**src/rtl/sat_bin_seq_if.sv**
```systemverilog
// sat_bin_seq_if: host, clause-memory and engine signals of the bin sequencer
// Modports: master = sequencer side, slave = host / clause memory / sat_engine side.
// Groups: host (start_bin, bin_id, done_bin, sat, unsat, bkt_lvl, timeout),
//         memory (mem_rd_req, mem_rd_valid, mem_wr, mem_addr, mem_bin),
//         engine (eng_wr_carray, eng_rd_carray, eng_wr_var_states, eng_wr_lvl_states,
//                 eng_start_core, eng_base_lvl_en, eng_done_core, eng_sat, eng_unsat, eng_bkt_lvl).
interface sat_bin_seq_if #(
    parameter int NUM_CLAUSES  = 8,
    parameter int NUM_VARS     = 8,
    parameter int NUM_LVLS     = 8,
    parameter int WIDTH_BIN_ID = 10,
    parameter int WIDTH_LVL    = 16
);
    localparam int CW = $clog2(NUM_CLAUSES);
    logic                    start_bin;
    logic [WIDTH_BIN_ID-1:0] bin_id;
    logic                    done_bin;
    logic                    sat;
    logic                    unsat;
    logic [WIDTH_LVL-1:0]    bkt_lvl;
    logic                    timeout;
    logic                    mem_rd_req;
    logic                    mem_rd_valid;
    logic                    mem_wr;
    logic [CW-1:0]           mem_addr;
    logic [WIDTH_BIN_ID-1:0] mem_bin;
    logic [NUM_CLAUSES-1:0]  eng_wr_carray;
    logic [NUM_CLAUSES-1:0]  eng_rd_carray;
    logic [NUM_VARS-1:0]     eng_wr_var_states;
    logic [NUM_LVLS-1:0]     eng_wr_lvl_states;
    logic                    eng_start_core;
    logic                    eng_base_lvl_en;
    logic                    eng_done_core;
    logic                    eng_sat;
    logic                    eng_unsat;
    logic [WIDTH_LVL-1:0]    eng_bkt_lvl;
    modport master (
        input  start_bin, bin_id, mem_rd_valid, eng_done_core, eng_sat, eng_unsat, eng_bkt_lvl,
        output done_bin, sat, unsat, bkt_lvl, timeout, mem_rd_req, mem_wr, mem_addr, mem_bin,
               eng_wr_carray, eng_rd_carray, eng_wr_var_states, eng_wr_lvl_states,
               eng_start_core, eng_base_lvl_en
    );
    modport slave (
        output start_bin, bin_id, mem_rd_valid, eng_done_core, eng_sat, eng_unsat, eng_bkt_lvl,
        input  done_bin, sat, unsat, bkt_lvl, timeout, mem_rd_req, mem_wr, mem_addr, mem_bin,
               eng_wr_carray, eng_rd_carray, eng_wr_var_states, eng_wr_lvl_states,
               eng_start_core, eng_base_lvl_en
    );
endinterface

```
**src/rtl/sat_bin_seq.sv**
```systemverilog
// sat_bin_seq: runs one bin through sat_engine (load clauses, start, wait, read back, report)
// Ports: clk (rising edge), rst (asynchronous, active-low),
//        bus (sat_bin_seq_if.master: host handshake, clause memory and engine strobes).
// Optional SEQ_TIMEOUT_EN: RUN watchdog of TIMEOUT_CYCLES (parameter exists only then);
// without it timeout is tied low and RUN waits indefinitely for the engine.
module sat_bin_seq #(
    parameter int NUM_CLAUSES  = 8,
    parameter int NUM_VARS     = 8,
    parameter int NUM_LVLS     = 8,
    parameter int WIDTH_BIN_ID = 10,
    parameter int WIDTH_LVL    = 16
`ifdef SEQ_TIMEOUT_EN
    , parameter int TIMEOUT_CYCLES = 4096
`endif
) (
    input logic           clk,
    input logic           rst,
    sat_bin_seq_if.master bus
);
    localparam int CW = $clog2(NUM_CLAUSES);
    typedef enum logic [2:0] {IDLE, LDC, LDV, LDL, STRT, RUN, RDC, FIN} state_t;
    state_t                  state;
    logic [CW-1:0]           idx;
    logic [CW-1:0]           addr;
    logic                    rd_req;
    logic                    mem_wr;
    logic [WIDTH_BIN_ID-1:0] bin;
    logic                    done_bin;
    logic                    sat;
    logic                    unsat;
    logic [WIDTH_LVL-1:0]    bkt;
    logic [NUM_CLAUSES-1:0]  rd_carray;
    logic [NUM_VARS-1:0]     wr_var;
    logic [NUM_LVLS-1:0]     wr_lvl;
    logic                    start_core;
    logic                    base_en;
    logic                    last;
`ifdef SEQ_TIMEOUT_EN
    localparam int TW = $clog2(TIMEOUT_CYCLES + 1);
    logic [TW-1:0]           cnt;
    logic                    timeout;
    assign bus.timeout = timeout;
`else
    assign bus.timeout = 1'b0;
`endif
    assign last = idx == CW'(NUM_CLAUSES - 1);
    // clause write must coincide with the memory data, so it follows valid combinationally
    assign bus.eng_wr_carray     = (state == LDC && bus.mem_rd_valid) ? NUM_CLAUSES'(1) << idx : '0;
    assign bus.eng_rd_carray     = rd_carray;
    assign bus.eng_wr_var_states = wr_var;
    assign bus.eng_wr_lvl_states = wr_lvl;
    assign bus.eng_start_core    = start_core;
    assign bus.eng_base_lvl_en   = base_en;
    assign bus.mem_rd_req        = rd_req;
    assign bus.mem_wr            = mem_wr;
    assign bus.mem_addr          = addr;
    assign bus.mem_bin           = bin;
    assign bus.done_bin          = done_bin;
    assign bus.sat               = sat;
    assign bus.unsat             = unsat;
    assign bus.bkt_lvl           = bkt;
    always_ff @(posedge clk or negedge rst) begin
        if (!rst) begin
            state      <= IDLE;
            idx        <= '0;
            addr       <= '0;
            rd_req     <= 1'b0;
            mem_wr     <= 1'b0;
            bin        <= '0;
            done_bin   <= 1'b0;
            sat        <= 1'b0;
            unsat      <= 1'b0;
            bkt        <= '0;
            rd_carray  <= '0;
            wr_var     <= '0;
            wr_lvl     <= '0;
            start_core <= 1'b0;
            base_en    <= 1'b0;
`ifdef SEQ_TIMEOUT_EN
            cnt        <= '0;
            timeout    <= 1'b0;
`endif
        end else begin
            case (state)
                IDLE: if (bus.start_bin) begin
                    state  <= LDC;
                    idx    <= '0;
                    addr   <= '0;
                    rd_req <= 1'b1;
                    bin    <= bus.bin_id;
                    sat    <= 1'b0;
                    unsat  <= 1'b0;
                    bkt    <= '0;
`ifdef SEQ_TIMEOUT_EN
                    timeout <= 1'b0;
`endif
                end
                LDC: if (bus.mem_rd_valid) begin
                    if (last) begin
                        state  <= LDV;
                        rd_req <= 1'b0;
                        wr_var <= '1;
                    end else begin
                        idx  <= idx + 1'b1;
                        addr <= idx + 1'b1;
                    end
                end
                LDV: begin
                    state  <= LDL;
                    wr_var <= '0;
                    wr_lvl <= '1;
                end
                LDL: begin
                    state      <= STRT;
                    wr_lvl     <= '0;
                    start_core <= 1'b1;
                    base_en    <= 1'b1;
                end
                STRT: begin
                    state      <= RUN;
                    start_core <= 1'b0;
                    base_en    <= 1'b0;
`ifdef SEQ_TIMEOUT_EN
                    cnt        <= '0;
`endif
                end
                RUN: if (bus.eng_done_core) begin
                    state     <= RDC;
                    sat       <= bus.eng_sat;
                    unsat     <= bus.eng_unsat;
                    bkt       <= bus.eng_bkt_lvl;
                    idx       <= '0;
                    rd_carray <= NUM_CLAUSES'(1);
                end
`ifdef SEQ_TIMEOUT_EN
                // done wins over the watchdog when both land in the same cycle
                else if (cnt == TW'(TIMEOUT_CYCLES - 1)) begin
                    state    <= FIN;
                    timeout  <= 1'b1;
                    done_bin <= 1'b1;
                end else begin
                    cnt <= cnt + 1'b1;
                end
`endif
                // clause_o is registered in the engine, so each write trails its read by one cycle
                RDC: begin
                    mem_wr <= 1'b1;
                    addr   <= idx;
                    if (last) begin
                        state     <= FIN;
                        rd_carray <= '0;
                        done_bin  <= 1'b1;
                    end else begin
                        idx       <= idx + 1'b1;
                        rd_carray <= rd_carray << 1;
                    end
                end
                FIN: begin
                    state    <= IDLE;
                    mem_wr   <= 1'b0;
                    done_bin <= 1'b0;
                    addr     <= '0;
                    idx      <= '0;
                end
                default: state <= IDLE;
            endcase
        end
    end
endmodule

```
**src/flat_wrapper.sv**
```systemverilog
// flat-port wrapper written by rule: the top's interface ports become plain ports
module sat_bin_seq_flat 
#(
    parameter int NUM_CLAUSES  = 8,
    parameter int NUM_VARS     = 8,
    parameter int NUM_LVLS     = 8,
    parameter int WIDTH_BIN_ID = 10,
    parameter int WIDTH_LVL    = 16

)
  (clk, rst, bus_start_bin, bus_bin_id, bus_mem_rd_valid, bus_eng_done_core, bus_eng_sat, bus_eng_unsat, bus_eng_bkt_lvl, bus_done_bin, bus_sat, bus_unsat, bus_bkt_lvl, bus_timeout, bus_mem_rd_req, bus_mem_wr, bus_mem_addr, bus_mem_bin, bus_eng_wr_carray, bus_eng_rd_carray, bus_eng_wr_var_states, bus_eng_wr_lvl_states, bus_eng_start_core, bus_eng_base_lvl_en);
  sat_bin_seq_if #(.NUM_CLAUSES(NUM_CLAUSES), .NUM_VARS(NUM_VARS), .NUM_LVLS(NUM_LVLS), .WIDTH_BIN_ID(WIDTH_BIN_ID), .WIDTH_LVL(WIDTH_LVL)) bus_i ();
  input logic clk;
  input logic rst;
  input wire logic [$bits(bus_i.start_bin)-1:0] bus_start_bin;
  input wire logic [$bits(bus_i.bin_id)-1:0] bus_bin_id;
  input wire logic [$bits(bus_i.mem_rd_valid)-1:0] bus_mem_rd_valid;
  input wire logic [$bits(bus_i.eng_done_core)-1:0] bus_eng_done_core;
  input wire logic [$bits(bus_i.eng_sat)-1:0] bus_eng_sat;
  input wire logic [$bits(bus_i.eng_unsat)-1:0] bus_eng_unsat;
  input wire logic [$bits(bus_i.eng_bkt_lvl)-1:0] bus_eng_bkt_lvl;
  output wire logic [$bits(bus_i.done_bin)-1:0] bus_done_bin;
  output wire logic [$bits(bus_i.sat)-1:0] bus_sat;
  output wire logic [$bits(bus_i.unsat)-1:0] bus_unsat;
  output wire logic [$bits(bus_i.bkt_lvl)-1:0] bus_bkt_lvl;
  output wire logic [$bits(bus_i.timeout)-1:0] bus_timeout;
  output wire logic [$bits(bus_i.mem_rd_req)-1:0] bus_mem_rd_req;
  output wire logic [$bits(bus_i.mem_wr)-1:0] bus_mem_wr;
  output wire logic [$bits(bus_i.mem_addr)-1:0] bus_mem_addr;
  output wire logic [$bits(bus_i.mem_bin)-1:0] bus_mem_bin;
  output wire logic [$bits(bus_i.eng_wr_carray)-1:0] bus_eng_wr_carray;
  output wire logic [$bits(bus_i.eng_rd_carray)-1:0] bus_eng_rd_carray;
  output wire logic [$bits(bus_i.eng_wr_var_states)-1:0] bus_eng_wr_var_states;
  output wire logic [$bits(bus_i.eng_wr_lvl_states)-1:0] bus_eng_wr_lvl_states;
  output wire logic [$bits(bus_i.eng_start_core)-1:0] bus_eng_start_core;
  output wire logic [$bits(bus_i.eng_base_lvl_en)-1:0] bus_eng_base_lvl_en;
  assign bus_i.start_bin = bus_start_bin;
  assign bus_i.bin_id = bus_bin_id;
  assign bus_i.mem_rd_valid = bus_mem_rd_valid;
  assign bus_i.eng_done_core = bus_eng_done_core;
  assign bus_i.eng_sat = bus_eng_sat;
  assign bus_i.eng_unsat = bus_eng_unsat;
  assign bus_i.eng_bkt_lvl = bus_eng_bkt_lvl;
  assign bus_done_bin = bus_i.done_bin;
  assign bus_sat = bus_i.sat;
  assign bus_unsat = bus_i.unsat;
  assign bus_bkt_lvl = bus_i.bkt_lvl;
  assign bus_timeout = bus_i.timeout;
  assign bus_mem_rd_req = bus_i.mem_rd_req;
  assign bus_mem_wr = bus_i.mem_wr;
  assign bus_mem_addr = bus_i.mem_addr;
  assign bus_mem_bin = bus_i.mem_bin;
  assign bus_eng_wr_carray = bus_i.eng_wr_carray;
  assign bus_eng_rd_carray = bus_i.eng_rd_carray;
  assign bus_eng_wr_var_states = bus_i.eng_wr_var_states;
  assign bus_eng_wr_lvl_states = bus_i.eng_wr_lvl_states;
  assign bus_eng_start_core = bus_i.eng_start_core;
  assign bus_eng_base_lvl_en = bus_i.eng_base_lvl_en;
  sat_bin_seq #(.NUM_CLAUSES(NUM_CLAUSES), .NUM_VARS(NUM_VARS), .NUM_LVLS(NUM_LVLS), .WIDTH_BIN_ID(WIDTH_BIN_ID), .WIDTH_LVL(WIDTH_LVL)) u_core (.clk(clk), .rst(rst), .bus(bus_i));
endmodule
```
**config.mk**
```make
export PLATFORM = ihp-sg13g2
export DESIGN_NAME = sat_bin_seq_flat
export DESIGN_NICKNAME = d
export VERILOG_FILES = /design/src/rtl/sat_bin_seq_if.sv /design/src/rtl/sat_bin_seq.sv /design/src/flat_wrapper.sv
export SDC_FILE = /design/constraint.sdc
export NUM_CORES = 1
export LEC_CHECK = 0
export ABC_CLOCK_PERIOD_IN_PS = 1500
export BUFFER_PORTS_ARGS = -buffer_cell sg13g2_buf_2
export CORE_AREA = 35 35 131 134
export CTS_BUF_LIST = sg13g2_buf_16
export DETAILED_ROUTE_END_ITERATION = 10
export DIE_AREA = 0 0 166 169
export PLACE_DENSITY = 0.85
export SLEW_MARGIN = 10
export SYNTH_ARGS = -nofsm -noshare
export SYNTH_HDL_FRONTEND = slang
export SYNTH_SLANG_ARGS = --single-unit
```
**constraint.sdc**
```tcl
create_clock -name clk -period 1.5 [get_ports clk]
set_input_delay 0.45 -clock clk [delete_from_list [all_inputs] [get_ports clk]]
set_output_delay 0.45 -clock clk [all_outputs]
set_load 0.05 [all_outputs]
```
==> results of run 1 <==
final timing paths:
kind / startpoint / end / slack (ps) / cells past startpoint
max: bus_mem_rd_valid / bus_eng_wr_carray[4] / 50 / 6
min: u_core.bus.eng_rd_carray[7] / u_core.bus.eng_rd_carray[7] / 290 / 2
max reg2reg: u_core.state[0] / u_core.bus.bkt_lvl[12] / 110 / 7
min reg2reg: u_core.bus.eng_rd_carray[7] / u_core.bus.eng_rd_carray[7] / 290 / 2
max in group asynchronous: rst / u_core.bus.eng_rd_carray[3] / 590 / 3
min in group asynchronous: rst / u_core.bus.bkt_lvl[4] / 530 / 1
cell families (layout without fill, tap and decap cells):
logic type | count (synthesis) | after routing
flops | 51 | 51
xor+xnor | 2 | 2
mux | 35 | 35
compound gates | 28 | 28
other cells | 1 | 1
buf+inv | 45 | 164
simple gates | 79 | 79
repair_timing:
| action | in CTS | in global routing |
|---|---|---|
| setup endpoints to repair | 3 | 8 |
| resized for setup | 3 | 9 |
| hold buffers | 0 | 0 |
| setup buffers | 0 | 0 |
| pin swaps | 0 | 2 |
power by group through the flow:
stage / logic (mW) / registers, mW / clock network [mW]
finish: 3.18 / 2.90 / 1.28
global route: 3.37 / 2.95 / 1.34
CTS: 3.20 / 2.90 / 1.29
detailed placement: 3.16 / 2.90 / 0
global placement: 3.11 / 2.88 / 0
floorplan: 1.46 / 3.70 / 0
worst max-delay path, cell delays in order:
cell and delay (ps):
sg13g2_buf_16 50, sg13g2_nand2b_2 50, sg13g2_nor2_2 90, sg13g2_nand2_2 100
sg13g2_nor3_2 150, sg13g2_buf_8 120
routing by layer:
layer   share of wire  wire length [um]  vias up
Metal2           0.59              7030      937
Metal1              -                 -     1064
Metal5        0.00076                 9        -
Metal3           0.39              4620       41
Metal4          0.017               196        2
cell type report:
class	instances	area, um2
repair buffers	135	1270
tie cells	1	7.26
flip-flops and latches	51	2500
multi-input cells	144	1690
inverters	15	83.5
fillers	442	3040
clock buffers	9	408
clock inverters	5	27.2
flip-flops by register name (all words and copies together), names as in the netlist:
signal                        flops
u_core.state                      3
u_core.bus.mem_rd_req             1
u_core.idx                        3
u_core.bus.eng_wr_var_states      1
u_core.bus.eng_wr_lvl_states      1
u_core.bus.unsat                  1
u_core.bus.mem_bin               10
u_core.bus.mem_addr               3
u_core.bus.bkt_lvl               16
u_core.bus.mem_wr                 1
u_core.bus.eng_rd_carray          8
u_core.bus.done_bin               1
u_core.bus.eng_start_core         1
u_core.bus.sat                    1
cell usage after synthesis:
library cell	number	area (um2)
sg13g2_xor2_1	1	14.5
sg13g2_nand3b_1	2	25.4
sg13g2_buf_1	24	174
sg13g2_buf_4	4	58.1
sg13g2_nand2b_2	1	14.5
sg13g2_inv_1	14	76.2
sg13g2_mux2_1	35	635
sg13g2_a221oi_1	2	29.0
sg13g2_tielo	1	7.26
sg13g2_a21o_1	3	38.1
sg13g2_dfrbpq_1	51	2500
sg13g2_nor2_2	1	10.9
sg13g2_inv_2	1	7.26
sg13g2_buf_8	1	23.6
sg13g2_nor3_1	9	81.6
sg13g2_or3_1	1	12.7
sg13g2_xnor2_1	1	14.5
sg13g2_a21oi_1	8	72.6
sg13g2_nand2_1	16	116
sg13g2_nand4_1	2	21.8
sg13g2_nand3_1	6	54.4
sg13g2_buf_2	1	9.07
sg13g2_a22oi_1	3	32.5
sg13g2_and2_1	19	172
sg13g2_nand2b_1	7	63.5
sg13g2_nor2b_2	1	12.7
sg13g2_nor2_1	12	87.1
sg13g2_and3_2	1	12.7
sg13g2_or4_1	1	14.5
sg13g2_o21ai_1	12	109
cell usage in the layout, fill, tap and decap left out, types with 6 or more instances in the layout:
cell,count
sg13g2_o21ai_1,12
sg13g2_nor2_1,9
sg13g2_dfrbpq_1,51
sg13g2_buf_16,10
sg13g2_mux2_1,35
sg13g2_a21oi_1,8
sg13g2_nand2_1,15
sg13g2_inv_1,19
sg13g2_buf_1,29
sg13g2_buf_2,99
sg13g2_and2_1,19
sg13g2_nand3_1,6
sg13g2_nor3_1,6
per-stage QoR:
| stage | util | hold slack, ps |
|---|---|---|
| 6_report | 0.663 | 293 |
| 5_1_grt | 0.663 | 303 |
| 4_1_cts | 0.655 | 289 |
| 3_5_place_dp | 0.605 | 275 |
| 3_3_place_gp | 0.605 | 277 |
| 2_1_floorplan | - | 377 |
==> results by stage, run 1 <==
Placed design:
- Detailed placement ended at an HPWL of 9580 um.
- The instance area at placement is 0.00546 mm2.
- Once placement completed, the tool counted placed cells totaling 346.
- Prior to clock tree synthesis, the placed netlist has a worst setup slack of -42.9 ps.
- The count of port buffers added during placement is 100.
- The congestion estimate from routability-driven global placement came to 0.566.

STA:
- For the pin with the worst max-slew slack, the measured transition is 323 ps.
- Setup total negative slack on the finished layout was measured at 0 ps.
- Based on the critical path, the design can be clocked at up to 0.688 GHz.
- The post-route fraction of the period consumed by the critical path is 0.969.
- The count of final hold-check violations was 0.
- In the post-route analysis, the smallest setup slack over all paths is 46.8 ps.
- The max-fanout violation count is 0.
- The total of endpoints with negative setup slack in the final report is 0.
- The final count of pins violating max slew came to 0.
- The worst-case clock skew is 2.28 ps.
- The headroom to the max-slew limit is 0.871.
- Setup repair after global routing could not meet its margin everywhere.
- The final critical-path required period is 1450 ps.

GRT:
- The first-pass GRT wire length is 16,900 um.
- The pin count of the biggest net entering global routing is 9.
- The via count of the first global-routing pass is 2,077.
- The Metal2 usage is 0.156.
- The overall fraction of global-route tracks in use is 0.0559.
- The global routing Metal4 resource utilization is 0.
- The busiest layer in global routing is Metal2.
- The Metal3 routing resource usage after global routing is 0.0767.
- The global route total overflow is 0.
- The number of antenna violations at the first check in global routing is 0.

Status:
- The flow ran to the end, and the final reports show no timing, DRC or antenna violations.

Power:
- The overall power after layout is 7.36 mW.
- The total power density per cell area is 1230 mW/mm2.
- The peak ir drop on the vdd network is 15.7 mV.
- Summed over all nets, the switching power comes to 2.71 mW.
- The part of the total power dissipated in the clock network is 0.173.
- The switching part of the total is 0.368.
- The sequential fraction of design power is 0.394.
- The portion of total power attributed to combinational logic is 0.432.
- The cell internal power dissipation is 4.65 mW.
- The reported leakage power is 237 nW.

Final layout:
- The synthesis-to-layout area growth is 33.0%.
- The final non-filler cell total is 360.
- The repair_antennas step left the layout with diodes totalling 0.
- The post-layout net count is 390.
- The finished cells cover 0.00599 mm2.
- Of the cells placed in the final design, the portion with a size suffix greater than 1 is 0.358.

Run:
- The max-cap check violation count is 0.

Clock tree:
- Clock-pin slew was measured on the worst setup and hold paths at 20 ps.
- The root buffer cell chosen for the clock tree is sg13g2_buf_16.
- The number of CTS-inserted buffers is 9.
- Counting every sink on the clock net gives 51.
- The H-tree was split into 3 levels.
- The later pin in the worst-skew pair is clocked with a latency of 160 ps.
- TritonCTS built the clock tree.
- The number of buffers on the longest clock path is 2.

Logic synthesis:
- In this run, distinct cell masters in the synthesized netlist total 30.
- Counting every net in the synthesized netlist gives 274.
- The part of the Yosys area used for sequential elements is 0.555.
- The post-synthesis area per instance is 18.7 um2.
- The combinational family with the most area after synthesis is simple AND/OR/NAND/NOR gates.
- The mux contribution to synthesized area is 0.141.
- For this run, the number of Yosys warnings is 1.
- The post-synthesis share of cell area spent on xor and xnor gates is 0.00645.
- The cell area that synthesis handed to floorplanning was 0.00450 mm2.
- Synthesis produced 241 cells.
- The compound-cell area share of the yosys netlist is 0.0625.
- Of the total synthesized cell area, the portion taken by AND, OR, NAND and NOR gates is 0.156.
- The total of flip-flops plus latches after synthesis is 51.

Min path:
- The worst hold path belongs to the class flop to flop.

Worst setup path:
- The critical path data required time is 1050 ps.
- STA classifies the critical path endpoint as an output port.
- The startpoint type of the worst setup path is a primary input.
- The largest fanout on the critical path is 3.
- The data arrival time of the critical path is 1000 ps.
- The worst setup path is of the primary input to output port kind.

Routing:
- Across all layers, the routed design uses 2,044 vias.
- The routed wire length per instance is 32.9 um.
- The overall routed net length is 11,800 um.
- In the routed design, unresolved DRC markers number 0.
- The count of antenna-violating nets left after detailed routing is 0.
- For this block, the initial DRC count from the detailed router was 116.
- In the routed layout, each cell is associated on average with a via count of 5.68.
- The first-pass iteration count of the detailed router is 4.

Die:
- The core box area is 0.00903 mm2.
- Pin placement for this block handled 102 I/O pins.
- Measured along the x axis, the die boundary spans 166 um.
- The die covers 0.0281 mm2.
- Tap insertion was completed with 0 tapcells.
- The effective utilization at floorplan is 0.498.
- The die is 169 um tall.
- In this run the core area contains 25 standard-cell rows.
(Power assumes the default switching activity.)
==> inputs of run 2 (changes only) <==
CAP_MARGIN = 30   (was default)
CORE_AREA = 35 35 130 133   (was 35 35 131 134)
CTS_BUF_LIST = sg13g2_buf_8   (was sg13g2_buf_16)
DIE_AREA = 0 0 165 168   (was 0 0 166 169)
PLACE_DENSITY = 0.82   (was 0.85)
==> run 2 against run 1 <==
Net effect: the flow now finishes with violations (setup timing); sequential share of layout area rose by 1.5 points; combinational power fell by 2%; core utilization is 1.6 points lower; die area fell by 1.2%; clock skew up 0.66 ps; critical path type is now flop to output port; largest cell class unchanged; largest power group unchanged.
==> results by stage, run 2 (synthesis results as in run 1) <==
Power:
- The peak ir drop on the vdd network was 8.21 mV (-48%).
- The cell internal power dissipation is 4.20 mW (-9.6%).
- The part of the total power dissipated in the clock network is 0.114 (-0.059).
- The total power density per cell area is 1170 mW/mm2 (-4.4%).
- The reported leakage power is 240 nW (+1.3%).
- The sequential fraction of design power was 0.425 (+0.031).
- The switching part of the total is 0.382 (+0.0137).
- The switching power is 2.60 mW (-4.1%).
- The portion of total power attributed to combinational logic is 0.461 (+0.029).

Final layout:
- Leaving out fill and tap cells, the most frequent cells in the layout are sg13g2_buf_2, sg13g2_dfrbpq_1, sg13g2_mux2_1.
- The count of inserted antenna diode cells is 0 (unchanged).
- The fill cell instance count of the final layout is 434 (-1.8%).
- Compared with the post-synthesis result, the final layout area differs by 28.6%.
- The post-route cell area is 0.00579 mm2 (-3.3%).
- The flip-flop count of the largest register after layout is 16 (unchanged).
- Leaving out fill and tap cells, the most frequent cell in the layout is sg13g2_buf_2.
- The proportion of layout cells with a drive suffix above 1 was 0.357 (-0.000993).
- The post-layout net count is 391 (+0.26%).
- The final non-filler cell total was 361 (+0.28%).

STA:
- The total of endpoints with negative setup slack in the final report is 1 (+1).
- The final critical-path required period is 1510 ps (+53.9 ps).
- The headroom to the max-slew limit is 0.845 (-0.0264).
- The actual slew at the worst max-slew pin was 389 ps (+66.2 ps).
- The max-fanout violation count is 0 (unchanged).
- The worst-case clock skew is 2.93 ps (+0.657 ps).
- The final critical-path setup slack is -7.07 ps (-53.9 ps).
- The maximum achievable frequency is 0.664 GHz (-3.6%).
- The final count of pins violating max slew came to 0 (unchanged).
- The worst hold margin is 289 ps (-3.80 ps).
- The count of final hold-check violations came to 0 (unchanged).
- The post-route fraction of the period consumed by the critical path came to 1.00 (+0.0359).

Worst setup path:
- The critical path data required time is 1050 ps (about the same).
- The data arrival time of the critical path is 1060 ps (+60 ps).
- The startpoint type of the worst setup path is a flop.
- The critical path buffer and inverter count is 1 (-1).
- The largest fanout on the critical path is 5 (+2).
- On the critical path the largest part of the delay comes from simple AND/OR/NAND/NOR gates.
- By startpoint and endpoint, the worst setup path is classified as flop to output port.
- The kind of end point of the critical path is an output port.
- The largest individual stage delay along the critical path comes from the cell sg13g2_nand3_1.
- Traced cell by cell, the critical path runs through nand3_1 -> nor3_2 -> buf_4.
- The count of cell instances traversed by the critical path is 3 (-3).
- The largest stage delay on the critical path is 300 ps (+150 ps).
- The number of cells on the worst reg-to-reg path is 5 (-2).

Run:
- The max-cap check violation count is 0 (unchanged).

Die:
- The die span in x came to 165 um (-0.60%).
- The number of cell rows was 25 (unchanged).
- The die height is 168 um (-0.59%).
- The number of tap cells inserted is 0 (unchanged).
- The top-level I/O count was 102 (unchanged).
- The core box area came to 0.00894 mm2 (-1.0%).
- The effective utilization at floorplan is 0.504 (+0.00506).
- The area enclosed by the die boundary was 0.0277 mm2 (-1.2%).

Clock tree:
- The TritonCTS clock tree is built.
- The number of CTS-inserted buffers was 9 (unchanged).
- The total number of H-tree levels is 3 (unchanged).
- The total of hold buffers inserted after clock tree synthesis is 0 (unchanged).
- Clock tree synthesis selected as its root buffer the cell sg13g2_buf_8.
- The clock latency on the worst-skew pair came to 170 ps (about the same).
- The number of buffers on the longest clock path is 2 (unchanged).
- The clock-pin slew reported for the worst setup and hold paths after clock tree synthesis was 30 ps (about the same).
- The clock net sink count is 51 (unchanged).

Placed design:
- The number of cells in the design after placement was 344 (-0.58%).
- The worst setup slack after placement is -33.7 ps (+9.19 ps).
- The instance area at placement is 0.00541 mm2 (-0.86%).
- The count of port buffers added during placement is 100 (unchanged).
- The final estimated routing congestion in global placement is 0.573 (+1.2%).
- The detailed placer's ending HPWL is 9530 um (-0.54%).

GRT:
- The overall fraction of global-route tracks in use is 0.0541 (-0.00177).
- The number of antenna violations at the first check in global routing is 0 (unchanged).
- The global route total overflow is 0 (unchanged).
- The pin count of the biggest net entering global routing is 9 (unchanged).
- The first-pass GRT wire length is 16,000 um (-5.5%).
- The via count of the first global-routing pass came to 2,107 (+1.4%).

Status:
- The final reports fail on setup timing.
- The run finished, with violations left.

Routing:
- The count of antenna-violating nets left after detailed routing came to 0 (unchanged).
- The number of remaining DRC errors is 0 (unchanged).
- The overall routed net length is 11,400 um (-3.7%).
- The first-pass iteration count of the detailed router is 4 (unchanged).
- The DRC violation total after the first TritonRoute iteration is 80 (-31%).
- The routed wire length per instance came to 31.6 um (-3.9%).
- The total vias in the final route was 2,090 (+2.3%).
- The vias per cell is 5.79 (+2.0%).

Min path:
- The worst hold path depth is 2 (unchanged).
- The kind of path behind the tightest hold check is flop to flop.
run 2: cell types whose count changed in the layout (fill, tap and decap cells not counted):
| cell | change |
|---|---|
| sg13g2_dfrbpq_2 | +1 |
| sg13g2_buf_16 | -10 |
| sg13g2_buf_8 | +10 |
| sg13g2_buf_4 | +2 |
| sg13g2_buf_2 | -3 |
| sg13g2_buf_1 | +2 |
| sg13g2_dfrbpq_1 | -1 |
run 2: cell type report:
type | count | area (um2) | area share
flip-flops and latches | 51 | 2500 | 0.432
clock inverters | 5 | 27.2 | 0.00470
inverters | 15 | 83.5 | 0.0144
clock buffers | 9 | 212 | 0.0367
tie cells | 1 | 7.26 | 0.00125
multi-input cells | 144 | 1690 | 0.293
repair buffers | 136 | 1260 | 0.218
run 2: layer usage:
layer	track usage	wire (um)	up-vias
Metal1	-	-	1070
Metal2	0.136	6070	961
Metal3	0.0852	4950	59
Metal4	0	394	0
Metal5	0	0	-
run 2: what timing repair did:
item	4_1_cts	5_1_grt
pin swaps	0	2
gates resized for setup	8	11
setup endpoints to repair	7	8
endpoints found under the hold margin	0	0
setup buffers	0	3
run 2: tightest hold or removal path, delay by kind of cell, from the launching register on:
kind / cells / cell delay, ps
flip-flops: 1 / 180
AO/OA/AOI/OAI: 2 / 80
run 2: power by group through the flow:
stage / clock network [mW] / registers, mW / logic [mW]
after CTS: 0.792 / 2.89 / 3.16
after global placement: 0 / 2.88 / 3.09
after floorplan: 0 / 3.70 / 1.46
after detailed placement: 0 / 2.91 / 3.13
final: 0.776 / 2.89 / 3.13
after global routing: 0.836 / 2.94 / 3.34
run 2: worst paths after layout:
path	from	end	slack [ps]
setup / recovery	u_core.idx[1]	bus_eng_wr_carray[7]	-7
hold / removal	u_core.bus.done_bin	u_core.bus.done_bin	290
setup reg to reg	u_core.idx[1]	u_core.idx[1]	230
hold reg to reg	u_core.bus.done_bin	u_core.bus.done_bin	290
max in group asynchronous	rst	u_core.bus.eng_rd_carray[6]	610
min in group asynchronous	rst	u_core.bus.mem_addr[1]	590
run 2: per-stage QoR:
step	total power [mW]	setup TNS, ps	util
6_report	6.80	-7.07	0.648
5_1_grt	7.12	-83.2	0.648
4_1_cts	6.84	-2.09	0.638
3_5_place_dp	6.04	-60.8	0.605
3_3_place_gp	5.97	0	0.605
2_1_floorplan	5.16	-165	-
==> inputs of run 3 (changes only) <==
ABC_AREA = 1   (was default)
CORE_AREA = 35 35 129 132   (was 35 35 130 133)
DIE_AREA = 0 0 164 167   (was 0 0 165 168)
PLACE_DENSITY = 0.79   (was 0.82)
==> run 3 against run 2 <==
Net effect: the run now ends clean; critical path depth increased by 3; non-clock buffer count decreased by 2; sequential power barely moved; synthesized cell count up 12%; design area shrank 2.7%.
==> results by stage, run 3 <==
STA:
- The total of endpoints with negative setup slack in the final report came to 0 (-1).
- The final critical-path setup slack is 26.5 ps (+33.6 ps).
- The actual slew at the worst max-slew pin came to 326 ps (-63.7 ps).
- The worst hold margin is 294 ps (+5.08 ps).
- The final sum of negative setup slack is 0 ps (+7.07 ps).
- The worst-case clock skew is 2.64 ps (-0.293 ps).
- The count of final hold-check violations came to 0 (unchanged).
- The max-fanout violation count is 0 (unchanged).
- The headroom to the max-slew limit is 0.870 (+0.0254).
- The post-route fraction of the period consumed by the critical path is 0.982 (-0.0224).
- The final critical-path required period was 1470 ps (-33.6 ps).
- The maximum achievable frequency is 0.679 GHz (+2.3%).
- Setup repair after global routing could not meet its margin everywhere.
- The final count of pins violating max slew is 0 (unchanged).

Clock tree:
- The cell sitting at the root of the clock tree is a sg13g2_buf_8.
- The number of CTS-inserted buffers is 9 (unchanged).
- The number of buffers on the longest clock path was 2 (unchanged).
- The clock net sink count is 51 (unchanged).
- The clock-pin slew reported for the worst setup and hold paths after clock tree synthesis is 30 ps (about the same).
- The clock latency on the worst-skew pair is 170 ps (about the same).
- The total of hold buffers inserted after clock tree synthesis is 0 (unchanged).
- The total number of H-tree levels is 3 (unchanged).
- TritonCTS built the clock tree.

Routing:
- The total vias in the final route is 2,062 (-1.3%).
- The routed wire length per instance is 27.6 um (-13%).
- The count of antenna-violating nets left after detailed routing is 0 (unchanged).
- The number of remaining DRC errors is 0 (unchanged).
- The overall routed net length is 10,800 um (-5.2%).
- The DRC violation total after the first TritonRoute iteration came to 121 (+51%).
- The first-pass iteration count of the detailed router is 4 (unchanged).
- The vias per cell was 5.26 (-9.1%).

Die:
- The number of tap cells inserted is 0 (unchanged).
- The effective utilization at floorplan is 0.519 (+0.0155).
- The core box area came to 0.00849 mm2 (-5.0%).
- The top-level I/O count is 102 (unchanged).
- The area enclosed by the die boundary is 0.0274 mm2 (-1.2%).
- The die span in x is 164 um (-0.61%).
- The die height is 167 um (-0.60%).
- The number of cell rows is 24 (-4.0%).

Worst setup path:
- The largest fanout on the critical path is 4 (-1).
- The critical path data required time is 1050 ps (about the same).
- The critical path is of the flop to output port type.
- The worst setup path is launched from a flop.
- The startpoint of the worst setup timing path is u_core.state[0].
- The kind of end point of the critical path is an output port.
- The worst register-to-register path begins at u_core.state[0].
- The data arrival time of the critical path was 1020 ps (-40 ps).

Min path:
- The kind of path behind the tightest hold check is flop to flop.
- The start point of the worst hold path is u_core.bus.eng_wr_lvl_states[6].

Power:
- The portion of total power attributed to combinational logic is 0.425 (-0.036).
- The part of the total power dissipated in the clock network is 0.122 (+0.008).
- The sequential fraction of design power is 0.452 (+0.027).
- The peak ir drop on the vdd network is 8.07 mV (-1.7%).
- The cell internal power dissipation is 3.91 mW (-6.9%).
- The total power density per cell area was 1120 mW/mm2 (-4.3%).
- The switching power is 2.42 mW (-6.9%).
- The reported leakage power was 214 nW (-11%).
- The switching part of the total was 0.382 (about the same).

Logic synthesis:
- The number of warnings printed during yosys synthesis was 1 (unchanged).
- In the synthesized netlist the dominant register cell turns out to be sg13g2_dfrbpq_1.
- The most common cell in the netlist is sg13g2_dfrbpq_1.
- The synthesized netlist cell count is 270 (+12%).
- The number of library cell types mapped by synthesis is 24 (-20%).
- The summed instance area of the synthesized netlist is 0.00441 mm2 (-2.1%).
- The total of flip-flops plus latches after synthesis was 51 (unchanged).
- The part of the Yosys area used for sequential elements was 0.567 (+0.0117).
- Yosys attributes the largest share of cell area to sg13g2_dfrbpq_1, sg13g2_nand2_1, sg13g2_o21ai_1.
- Of all cell types, the one taking the most synthesized area is sg13g2_dfrbpq_1.
- The post-synth net total was 303 (+11%).
- The post-synthesis area per instance was 16.3 um2 (-13%).
- The commonest cells after synthesis are sg13g2_dfrbpq_1, sg13g2_inv_1, sg13g2_nand2_1, sg13g2_o21ai_1, sg13g2_nand3_1.
- The fraction of synthesized cell area taken by the top area cell type is 0.567 (+0.0117).

GRT:
- The number of antenna violations at the first check in global routing is 0 (unchanged).
- The first-pass GRT wire length came to 15,200 um (-4.8%).
- The Metal3 routing resource usage after global routing is 0.0847 (-0.000446).
- The global routing Metal4 resource utilization is 0 (unchanged).
- The via count of the first global-routing pass is 2,071 (-1.7%).
- The overall fraction of global-route tracks in use came to 0.0514 (-0.00269).
- After global routing, the most crowded layer is Metal2.
- The global route total overflow is 0 (unchanged).
- The pin count of the biggest net entering global routing came to 9 (unchanged).
- The Metal2 usage came to 0.124 (-0.0114).

Final layout:
- The post-route cell area is 0.00563 mm2 (-2.7%).
- The post-layout net count is 422 (+7.9%).
- The count of inserted antenna diode cells is 0 (unchanged).
- The library cell used most frequently in the layout, excluding fill and tap cells, is sg13g2_buf_2.
- The proportion of layout cells with a drive suffix above 1 is 0.329 (-0.0283).
- The synthesis-to-layout area growth is 27.7%.
- In the layout the commonest cells are sg13g2_buf_2, sg13g2_dfrbpq_1, sg13g2_inv_1.
- The flip-flop count of the largest register after layout was 16 (unchanged).

Placed design:
- The final estimated routing congestion in global placement was 0.551 (-3.8%).
- The count of port buffers added during placement is 100 (unchanged).
- The detailed placer's ending HPWL is 9000 um (-5.5%).
- The instance area at placement is 0.00527 mm2 (-2.6%).
- The worst setup slack after placement is 72.3 ps (+106 ps).

Status:
- The flow ran to the end, and the final reports show no timing, DRC or antenna violations.

Run:
- The max-cap check violation count was 0 (unchanged).
==> run 3: through the flow <==
step           cells  total power, mW   util
2_1_floorplan    270             4.82      -
3_3_place_gp     373             5.49  0.621
3_5_place_dp     373             5.54  0.621
4_1_cts          389             6.34  0.651
5_1_grt          392             6.64  0.663
6_report         392             6.33  0.663
==> run 3: area by class of cell <==
type,instances,area [um2]
fillers,434,2860
flip-flops and latches,51,2500
multi-input cells,151,1420
repair buffers,134,1230
inverters,41,232
clock buffers,9,212
clock inverters,5,27.2
tie cells,1,7.26
==> run 3: path summary, 6_finish.rpt <==
kind	endpoint	slack (ps)	depth (start not counted)
setup / recovery	bus_eng_wr_carray[0]	30	6
hold / removal	u_core.bus.eng_wr_lvl_states[6]	290	2
setup reg to reg	u_core.bus.eng_rd_carray[5]	210	7
hold reg to reg	u_core.bus.eng_wr_lvl_states[6]	290	2
max in group asynchronous	u_core.bus.mem_bin[9]	580	3
min in group asynchronous	u_core.bus.done_bin	540	1
==> run 3: cells by family after synthesis <==
logic type / share of synthesized area
AO/OA/AOI/OAI: 0.0799
AND/OR/NAND/NOR: 0.192
buffers and inverters: 0.115
XOR/XNOR: 0.00329
flip-flops: 0.567
multiplexers: 0.0412
other: 0.00165
==> run 3: what timing repair did <==
action / in CTS / in global routing
endpoints found under the setup margin: 2 / 7
setup buffers: 2 / 3
pin swaps: 1 / 3
resized for setup: 1 / 17
==> run 3: worst max-delay path, cell delays in order (launching register included) <==
cell and delay, ps:
sg13g2_dfrbpq_2 200, sg13g2_inv_4 40, sg13g2_nor3_2 140, sg13g2_nand3_1 130, sg13g2_buf_2 120, sg13g2_nor3_2 110, sg13g2_buf_8 110
==> run 3: layer usage <==
layer	vias to the layer above	wire, um
Metal5	-	0
Metal4	0	75
Metal3	22	4940
Metal2	913	5800
Metal1	1127	-
==> run 3: power groups by stage <==
stage	Combinational (mW)	Clock (mW)	Sequential, mW
after CTS	2.69	0.791	2.86
after global routing	2.89	0.839	2.91
final	2.69	0.773	2.86
after floorplan	1.14	0	3.68
after detailed placement	2.66	0	2.88
after global placement	2.64	0	2.85
